**src/rtl/gf_mod_reduce_seq.sv**
```systemverilog
// gf_mod_reduce_seq: bit-serial reduction of a carry-less product modulo
// a programmable degree-DATA_WIDTH polynomial over GF(2).
//
// Ports:
//   clk, rst_n          clock, asynchronous active-low reset
//   in_valid/in_ready   input handshake for prod/poly
//   prod [2W-1:0]       carry-less product, bit i = coefficient of x^i
//   poly [W-1:0]        x^0..x^(W-1) of the modulus, x^W term implicit
//   out_valid/out_ready output handshake for rem
//   rem  [W-1:0]        prod mod {1,poly}
//   busy                operation in flight (RUN or DONE)
module gf_mod_reduce_seq #(
    parameter int DATA_WIDTH = 32
) (
    input  logic                    clk,
    input  logic                    rst_n,
    input  logic                    in_valid,
    output logic                    in_ready,
    input  logic [2*DATA_WIDTH-1:0] prod,
    input  logic [DATA_WIDTH-1:0]   poly,
    output logic                    out_valid,
    input  logic                    out_ready,
    output logic [DATA_WIDTH-1:0]   rem,
    output logic                    busy
);

    localparam int CW = $clog2(DATA_WIDTH);
    localparam int PW = 2 * DATA_WIDTH;

    typedef enum logic [1:0] {
        IDLE,
        RUN,
        DONE
    } state_t;

    state_t          state, state_d;
    logic [PW-1:0]   w, w_d;
    logic [DATA_WIDTH-1:0] p, p_d;
    logic [CW-1:0]   cnt, cnt_d;

    logic [DATA_WIDTH-1:0] hi;
    logic                  lead;
    logic [PW-1:0]         step;
    logic                  accept;

    // Leading coefficient under test is x^(DATA_WIDTH+cnt).
    assign hi   = w[PW-1:DATA_WIDTH];
    assign lead = hi[cnt];
    // {1,p} aligned so its implicit x^DATA_WIDTH term cancels the lead.
    assign step = {{(DATA_WIDTH-1){1'b0}}, 1'b1, p} << cnt;

    assign in_ready  = (state == IDLE) |
                       ((state == DONE) & out_ready);
    assign accept    = in_valid & in_ready;
    assign out_valid = (state == DONE);
    assign busy      = (state == RUN) | (state == DONE);
    assign rem       = w[DATA_WIDTH-1:0];

    always_ff @(posedge clk or negedge rst_n) begin
        if (!rst_n) begin
            state <= IDLE;
            w     <= '0;
            p     <= '0;
            cnt   <= '0;
        end else begin
            state <= state_d;
            w     <= w_d;
            p     <= p_d;
            cnt   <= cnt_d;
        end
    end

    always_comb begin
        state_d = state;
        w_d     = w;
        p_d     = p;
        cnt_d   = cnt;
        unique case (state)
            IDLE: begin
                if (accept) begin
                    w_d     = prod;
                    p_d     = poly;
                    cnt_d   = CW'(DATA_WIDTH - 1);
                    state_d = RUN;
                end
            end
            RUN: begin
                if (lead) begin
                    w_d = w ^ step;
                end
                if (cnt == '0) begin
                    state_d = DONE;
                end else begin
                    cnt_d = cnt - 1'b1;
                end
            end
            DONE: begin
                // Handoff: a new operand may be taken on the same edge
                // that the current result is consumed.
                if (out_ready) begin
                    state_d = IDLE;
                    if (accept) begin
                        w_d     = prod;
                        p_d     = poly;
                        cnt_d   = CW'(DATA_WIDTH - 1);
                        state_d = RUN;
                    end
                end
            end
            default: begin
                state_d = IDLE;
            end
        endcase
    end

endmodule

```
**config.mk**
```make
export PLATFORM = asap7
export DESIGN_NAME = gf_mod_reduce_seq
export DESIGN_NICKNAME = d
export VERILOG_FILES = /design/src/rtl/gf_mod_reduce_seq.sv
export SDC_FILE = /design/constraint.sdc
export NUM_CORES = 1
export LEC_CHECK = 0
export BUFFER_PORTS_ARGS = -buffer_cell BUFx4_ASAP7_75t_R
export CORE_AREA = 2 2 18.6 18.8
export CORNER = TC
export DETAILED_ROUTE_END_ITERATION = 8
export DIE_AREA = 0 0 20.6 20.8
export PLACE_DENSITY = 0.75
export REMOVE_ABC_BUFFERS = 1
export SYNTH_ARGS = -nofsm -noshare
export SYNTH_HDL_FRONTEND = slang
export SYNTH_SLANG_ARGS = --single-unit
export TNS_END_PERCENT = 10
```
**constraint.sdc**
```tcl
# times in ps, capacitances in fF
create_clock -name clk -period 503 [get_ports clk]
set_input_delay 100.6 -clock clk [delete_from_list [all_inputs] [get_ports clk]]
set_output_delay 100.6 -clock clk [all_outputs]
set_load 3 [all_outputs]
```
==> results of run 1 <==
[critical path: stages, from the launching register on]
cell         delay [ps]
DFFASRHQNx1          88
INVx1                72
OA211x2              74
OAI21x1              14
AND4x1               37
AOI221x1             29
BUFx24               48
OA31x2               64
OAI22x1              14
[registers in the layout, summed over array words and instances, names as in the netlist]
register  cells
p            32
state         2
cnt           5
w            64
[area by class of cell]
| type | count | area, um2 |
|---|---|---|
| Fill cell | 1480 | 120 |
| Multi-Input combinational cell | 759 | 81.8 |
| Sequential cell | 103 | 39.0 |
| Timing Repair Buffer | 163 | 17.3 |
| Tie cell | 103 | 4.51 |
| Inverter | 90 | 3.95 |
| Tap cell | 122 | 3.56 |
| Clock buffer | 12 | 1.53 |
| Clock inverter | 2 | 0.146 |
[routing by layer]
layer | GRT usage [%] | up-vias | part of all wire [%]
M1 | - | 4156 | -
M6 | 0 | 0 | 0.027
M2 | 24.0 | 6293 | 34
M3 | 19.8 | 1060 | 48
M7 | 0 | - | 0
M5 | 2.85 | 2 | 3.5
M4 | 2.94 | 111 | 15
[through the flow]
step                hold slack [ps]  utilization (%)
floorplan                      55.0                -
global placement               57.1             55.0
detailed placement             58.3             55.0
CTS                            39.7             55.6
global route                   36.6             55.8
finish                         41.0             55.8
[path summary, 6_finish.rpt]
| path | startpoint | end | slack, ps | cells after the start |
|---|---|---|---|---|
| max reg2reg | cnt[0]$_DFFE_PN0P_ | w[38]$_DFFE_PN0P_ | 5 | 8 |
| min reg2reg | w[38]$_DFFE_PN0P_ | w[38]$_DFFE_PN0P_ | 57 | 1 |
| max | cnt[0]$_DFFE_PN0P_ | w[38]$_DFFE_PN0P_ | 5 | 8 |
| min in group asynchronous | rst_n | p[25]$_DFFE_PN0P_ | 47 | 1 |
| min | out_ready | state[1]$_DFFE_PN0P_ | 41 | 2 |
| max in group asynchronous | rst_n | w[8]$_DFFE_PN0P_ | 349 | 2 |
[cell usage in the layout (no fill, tap or decap), types with 17 or more instances in the layout]
cell type and count:
BUFx4 143, AO21x1 104, DFFASRHQNx1 103, TIEHIx1 103
INVx1 89, OA21x2 76, AND3x1 73, AND2x2 65
AO22x1 60, OA211x2 58, NAND2x1 54, OR3x1 46
OAI21x1 35, AOI21x1 25, AO32x1 25, AO22x2 23
BUFx3 21, OR2x2 17, AOI22x1 17
[logic make-up after synthesis]
group / count (synthesis) / synth area share (%)
AOI/OAI and AO/OA: 484 / 42.3
buffers and inverters: 212 / 11.0
DFF: 103 / 28.8
other: 1 / 0.0322
and+or+nand+nor: 275 / 18.0
==> flow_metrics.py, run 1 <==
metrics = {
    "floorplan": {
        "floorplan.rows": 61,
        "die_w_um": 20.6,
        "core_um2": 272,
        "start_util_pct": 49.9,
        "ioPinCount": 135,
        "die_area_um2": 428,
        "die_h_um": 20.8,
    },
    "placed_design": {
        "gp_congestion": 0.631,
        "post-place-ws_ps": 52.6,
        "place_inst": 1339,
        "place_hpwl_mm": 2.81,
        "io_buffers": 134,
        "postPlaceCellArea_um2": 150,
    },
    "grt": {
        "globalRouteOverflowTotal": 0,
        "grt_pass1_wl_mm": 5.63,
        "grt_usage_pct": 10.2,
        "grt_max_degree": 95,
        "grt_pass1_vias": 9981,
    },
    "finish": {
        "post_layout_nonfiller_instances": 1354,
        "fin_area_um2": 152,
        "nets": 1329,
        "drive_above_1_share_pct": 36.2,
        "antenna_cells": 0,
        "area_growth_pct": 11.9,
    },
    "clock_tree": {
        "cts_tree": "done",
        "cts_buffers": 9,
        "cts_resized": 0,
        "htreeDepth": 3,
        "clock_latency_ps": 71,
        "cts_setup_buffers": 0,
        "cts_buffer_depth": 2,
        "clk_pin_slew_ps": 32,
        "ctsHoldBuffers": 0,
        "clock_sinks": 103,
        "cts_root_buffer": "BUFx4",
    },
    "synth": {
        "netlist_area_um2": 136,
        "async_flop_share_pct": 100,
        "synth.avg_cell_area_um2": 0.126,
        "yosys_most_used_dff": "DFFASRHQNx1",
        "synth_top_area_cell": "DFFASRHQNx1",
        "ys_seq_elements": 103,
        "ys_warn_count": 1,
        "synth_top_area_share_pct": 28.8,
        "synth_most_common_cell": "AO21x1",
        "synth_common_cells": "104 x AO21x1, 103 x DFFASRHQNx1, 91 x BUFx2, 89 x INVx1, 76 x OA21x2",
        "yosysSeqAreaShare_pct": 28.8,
        "synth_area_leaders": "DFFASRHQNx1 29%, AO21x1 6.7%, AO22x1 5.8%",
        "netlist_instances": 1075,
        "ys_types": 41,
    },
    "worst_setup_path": {
        "cp-end-kind": "register",
        "path_class": "register to register",
        "cp.arrival_ps": 553,
        "required_ps": 557,
        "crit_path_start_kind": "register",
        "crit_fanout": 85,
    },
    "sta": {
        "finalSetupTns_ps": 0,
        "rsz0062_at_grt": "no",
        "fmax_ghz": 2.01,
        "finClkSkew_ps": 6.77,
        "final_max_slew_viol_count": 0,
        "setup_viol": 0,
        "fin_crit_sh_pct": 99.1,
        "slew_headroom_pct": 29.5,
        "hold_violations": 0,
        "worst_pin_slew_ps": 226,
        "setup_ws_ps": 4.57,
        "fin_crit_ps": 498,
    },
    "routing": {
        "drc_errors": 0,
        "m4WireLength_um": 547,
        "drt_iter0_drc": 365,
        "viasPerCell": 8.58,
        "detail_route.first_pass.iterations": 4,
        "ant_nets": 0,
        "drt-total-wl_mm": 3.74,
        "vias": 11622,
        "dr_wl_m3_mm": 1.79,
        "drt-wirelength-per-cell_um": 2.77,
        "m2_length_mm": 1.27,
    },
    "flow_run": {
        "maxCapViolations": 0,
    },
    "min_path": {
        "hp-class": "input port to register",
    },
    "status": {
        "status": "complete, no violations",
    },
}
Power of run 1 is not shown: default switching activity piles up to over one toggle a cycle in this logic, so the estimate is an artifact.
==> run 2: changes to the inputs <==
- CORE_AREA: 2 2 18.6 18.8 -> 2 2 17.9 18.1
- DIE_AREA: 0 0 20.6 20.8 -> 0 0 19.9 20.1
- PLACE_DENSITY: 0.75 -> 0.8
==> run 2 against run 1 <==
Critical path depth unchanged. Clock skew is 0.25 ps lower. Die area down 6.6%. Global-route usage is 0.19 points higher. Design area fell by 0.47%. Count of clock-buffer cells in the layout decreased by 3. First-iteration DRC count increased by 2.7%. Worst hold slack got worse by 0.50 ps. Critical path type unchanged. Critical endpoint unchanged. Largest cell class unchanged.
==> flow_metrics.py, run 2 (same netlist as run 1, synthesis figures left out) <==
metrics = {
    "clock_tree": {
        "cts_setup_buffers": 0,
        "clock_latency_ps": 72,
        "cts_root_buffer": "BUFx4",
        "clock_sinks": 103,
        "cts_resized": 0,
        "htreeDepth": 3,
        "clk_pin_slew_ps": 34,
        "cts_tree": "done",
        "cts_buffer_depth": 2,
        "ctsHoldBuffers": 0,
        "cts_buffers": 9,
    },
    "finish": {
        "top_regs": "w (64), p (32), cnt (5)",
        "nets": 1323,
        "post_layout_nonfiller_instances": 1346,
        "antenna_cells": 0,
        "fin_area_um2": 151,
        "area_growth_pct": 11.3,
        "largest_reg_flops": 64,
        "largest_register": "w",
        "final_common_cell": "BUFx4",
        "drive_above_1_share_pct": 36.0,
        "layout.cells.most_common_list": "143 x BUFx4, 104 x AO21x1, 103 x DFFASRHQNx1, 103 x TIEHIx1, 89 x INVx1",
        "finish.utilization_pct": 60.0,
    },
    "sta": {
        "finClkSkew_ps": 6.51,
        "setup_viol": 0,
        "rsz0062_at_grt": "no",
        "worst_pin_slew_ps": 234,
        "fin_crit_sh_pct": 96.2,
        "fin_crit_ps": 484,
        "hold_violations": 0,
        "fmax_ghz": 2.07,
        "final_max_slew_viol_count": 0,
        "slew_headroom_pct": 26.7,
    },
    "floorplan": {
        "floorplan.rows": 59,
        "start_util_pct": 53.8,
        "die_w_um": 19.9,
        "ioPinCount": 135,
        "die_h_um": 20.1,
        "core_um2": 252,
        "die_area_um2": 400,
    },
    "worst_setup_path": {
        "crit_path_start_kind": "register",
        "required_ps": 553,
        "regToRegSetupSlack_ps": 19,
        "cp.arrival_ps": 534,
        "cp-end-kind": "register",
        "path_class": "register to register",
        "r2r_end": "w[38]$_DFFE_PN0P_",
        "timing.rr.start": "cnt[3]$_DFFE_PN0P_",
        "rr_worst_depth": 8,
        "crit_fanout": 78,
    },
    "routing": {
        "vias": 11577,
        "ant_nets": 0,
        "drt-total-wl_mm": 3.60,
        "m4WireLength_um": 552,
        "dr_wl_m3_mm": 1.70,
        "viasPerCell": 8.60,
        "drt-wirelength-per-cell_um": 2.67,
        "detail_route.first_pass.iterations": 4,
        "m2_length_mm": 1.18,
        "drc_errors": 0,
        "drt_iter0_drc": 375,
    },
    "grt": {
        "globalRouteOverflowTotal": 0,
        "grt_max_degree": 104,
        "grt_usage_pct": 10.4,
        "grt_pass1_wl_mm": 5.41,
        "grt_pass1_vias": 9829,
    },
    "placed_design": {
        "gp_congestion": 0.614,
        "postPlaceCellArea_um2": 149,
        "place_hpwl_mm": 2.68,
        "place_inst": 1330,
        "io_buffers": 134,
    },
    "status": {
        "status": "complete, no violations",
    },
    "flow_run": {
        "maxCapViolations": 0,
    },
    "min_path": {
        "hp-class": "input port to register",
        "min_path_cells": 2,
        "whs_endpoint": "state[1]$_DFFE_PN0P_",
        "min_from": "out_ready",
    },
}
-- run 2: changes by cell type in the layout (fill, tap and decap cells not counted) --
cell,delta
CKINVDCx6p67,+1
BUFx24,-1
BUFx3,-5
INVx4,+2
BUFx6f,+1
INVx5,+1
BUFx10,-4
CKINVDCx5p33,+1
-- run 2: cell type report --
type	count	area, um2
Sequential cell	103	39.0
Timing Repair Buffer	157	16.4
Fill cell	1394	101
Tie cell	103	4.51
Clock inverter	7	1.09
Multi-Input combinational cell	759	81.8
Tap cell	118	3.44
Inverter	90	3.95
Clock buffer	9	0.919
-- run 2: worst max-delay path, cell delays in order, from the launching register on --
cell and delay [ps]:
DFFASRHQNx1 115, INVx1 37, AND2x2 33, AOI22x1 13, AND5x1 46, AOI221x1 34
BUFx24 47, OA31x2 70, OAI22x1 14
-- run 2: how the worst max path moves through the flow --
stage / depth (start not counted) / to / startpoint / slack (ps)
floorplan: 5 / w[38]$_DFFE_PN0P_ / state[0]$_DFFE_PN0P_ / -1075
global placement: 8 / w[38]$_DFFE_PN0P_ / out_ready / 85
detailed placement: 9 / w[38]$_DFFE_PN0P_ / cnt[1]$_DFFE_PN0P_ / 78
CTS: 9 / w[38]$_DFFE_PN0P_ / cnt[1]$_DFFE_PN0P_ / 77
global route: 9 / w[38]$_DFFE_PN0P_ / cnt[1]$_DFFE_PN0P_ / 35
finish: 8 / w[38]$_DFFE_PN0P_ / cnt[3]$_DFFE_PN0P_ / 19
-- run 2: layer usage --
| layer | vias up | part of all wire (%) | global-route usage [%] |
|---|---|---|---|
| M7 | - | 0 | 0 |
| M6 | 0 | 0 | 0 |
| M5 | 0 | 4.4 | 3.30 |
| M2 | 6255 | 33 | 25.2 |
| M3 | 1056 | 47 | 19.9 |
| M1 | 4146 | - | - |
| M4 | 120 | 15 | 2.37 |
-- run 2: per-stage QoR --
stage | worst slack, ps | setup TNS, ps | hold slack, ps
finish | 19.2 | 0 | 40.5
global route | 34.6 | 0 | 36.2
CTS | 76.9 | 0 | 39.1
detailed placement | 77.5 | 0 | 58.8
global placement | 85.2 | 0 | 57.5
floorplan | -1075 | -63502 | 55.0
Power of run 2 is left out for the same reason.
==> run 3: changes to the inputs <==
- CTS_BUF_LIST: unset -> BUFx2_ASAP7_75t_R
==> run 3 against run 2 <==
Count of clock-buffer cells in the layout is the same. Utilization shrank 0.10 points. Flip-flop and latch count unchanged. Global-route usage hardly changed. Clock skew grew 4.2 ps. Die area is the same. Critical path type unchanged. Critical endpoint unchanged. Highest routed layer unchanged.
==> flow_metrics.py, run 3 (same netlist as run 1, synthesis figures left out) <==
metrics = {
    "worst_setup_path": {
        "crit_path_start_kind": "register",
        "required_ps": 559,
        "cp.arrival_ps": 547,
        "crit_fanout": 78,
        "cp-end-kind": "register",
        "path_class": "register to register",
    },
    "sta": {
        "fin_crit_ps": 491,
        "finClkSkew_ps": 10.7,
        "rsz0062_at_grt": "no",
        "setup_viol": 0,
        "fin_crit_sh_pct": 97.6,
        "worst_pin_slew_ps": 232,
        "hold_violations": 0,
        "slew_headroom_pct": 27.5,
        "fmax_ghz": 2.04,
        "final_max_slew_viol_count": 0,
        "setup_ws_ps": 12.2,
    },
    "finish": {
        "final_common_cell": "BUFx4",
        "antenna_cells": 0,
        "nets": 1323,
        "largest_register": "w",
        "largest_reg_flops": 64,
        "layout.cells.most_common_list": "134 x BUFx4, 104 x AO21x1, 103 x DFFASRHQNx1, 103 x TIEHIx1, 89 x INVx1",
        "top_regs": "w (64), p (32), cnt (5)",
        "nFillCells": 1400,
        "area_growth_pct": 11.1,
        "drive_above_1_share_pct": 36.0,
    },
    "grt": {
        "grt_pass1_vias": 9818,
        "globalRouteOverflowTotal": 0,
        "grt_max_degree": 104,
        "grt_usage_pct": 10.3,
        "grt_pass1_wl_mm": 5.40,
    },
    "status": {
        "status": "complete, no violations",
    },
    "routing": {
        "viasPerCell": 8.65,
        "vias": 11639,
        "drc_errors": 0,
        "detail_route.first_pass.iterations": 4,
        "drt-total-wl_mm": 3.59,
        "ant_nets": 0,
        "m2_length_mm": 1.19,
        "drt_iter0_drc": 347,
        "m4WireLength_um": 552,
        "dr_wl_m3_mm": 1.70,
        "drt-wirelength-per-cell_um": 2.67,
    },
    "placed_design": {
        "place_hpwl_mm": 2.68,
        "post-place-ws_ps": 77.5,
        "io_buffers": 134,
        "gp_congestion": 0.614,
    },
    "clock_tree": {
        "cts_buffer_depth": 2,
        "ctsHoldBuffers": 0,
        "cts_setup_buffers": 0,
        "cts_tree": "done",
        "clock_latency_ps": 79,
        "htreeDepth": 3,
        "cts_buffers": 9,
        "cts_root_buffer": "BUFx2",
        "clk_pin_slew_ps": 60,
        "cts_resized": 0,
        "clock_sinks": 103,
    },
    "floorplan": {
        "floorplan.rows": 59,
        "die_w_um": 19.9,
        "ioPinCount": 135,
        "die_area_um2": 400,
        "die_h_um": 20.1,
        "start_util_pct": 53.8,
        "core_um2": 252,
    },
    "min_path": {
        "hp-class": "input port to register",
    },
    "flow_run": {
        "maxCapViolations": 0,
    },
}
==> run 3: final timing paths <==
path | from | end | slack [ps] | cells after the start
setup reg to reg | cnt[3]$_DFFE_PN0P_ | w[38]$_DFFE_PN0P_ | 12 | 8
setup / recovery | cnt[3]$_DFFE_PN0P_ | w[38]$_DFFE_PN0P_ | 12 | 8
max in group asynchronous | rst_n | p[9]$_DFFE_PN0P_ | 317 | 2
min in group asynchronous | rst_n | w[14]$_DFFE_PN0P_ | 46 | 1
hold reg to reg | w[38]$_DFFE_PN0P_ | w[38]$_DFFE_PN0P_ | 56 | 1
hold / removal | out_ready | state[1]$_DFFE_PN0P_ | 27 | 2
==> run 3: final cells by class <==
| class | count | area (um2) | share of cell area [%] |
|---|---|---|---|
| Multi-Input combinational cell | 759 | 81.8 | 54.2 |
| Sequential cell | 103 | 39.0 | 25.9 |
| Timing Repair Buffer | 157 | 16.4 | 10.9 |
| Tie cell | 103 | 4.51 | 2.99 |
| Inverter | 90 | 3.95 | 2.62 |
| Tap cell | 118 | 3.44 | 2.28 |
| Clock inverter | 7 | 1.09 | 0.725 |
| Clock buffer | 9 | 0.656 | 0.435 |
==> run 3: worst max-delay path, stage by stage (launching register included) <==
cell	delay [ps]
DFFASRHQNx1	120
INVx1	37
AND2x2	33
AOI22x1	13
AND5x1	46
AOI221x1	34
BUFx24	47
OA31x2	71
OAI22x1	14
==> run 3: per-stage QoR <==
stage	TNS [ps]	hold WS (ps)	instances	area [um2]	util [%]
2_1_floorplan	-63502	55.0	1055	129	-
3_3_place_gp	0	57.5	1330	149	59.2
3_5_place_dp	0	58.8	1330	149	59.2
4_1_cts	0	27.4	1346	151	59.8
5_1_grt	0	22.4	1346	151	59.8
6_report	0	27.4	1346	151	59.8
==> run 3: routing by layer <==
layer	global-route usage, %	vias to the layer above	part of all wire, %
M7	0	-	0
M6	0	0	0
M5	2.83	0	4.2
M4	2.59	109	15
M3	19.9	1109	47
M2	25.2	6275	33
M1	-	4146	-
Power of run 3 is left out for the same reason.
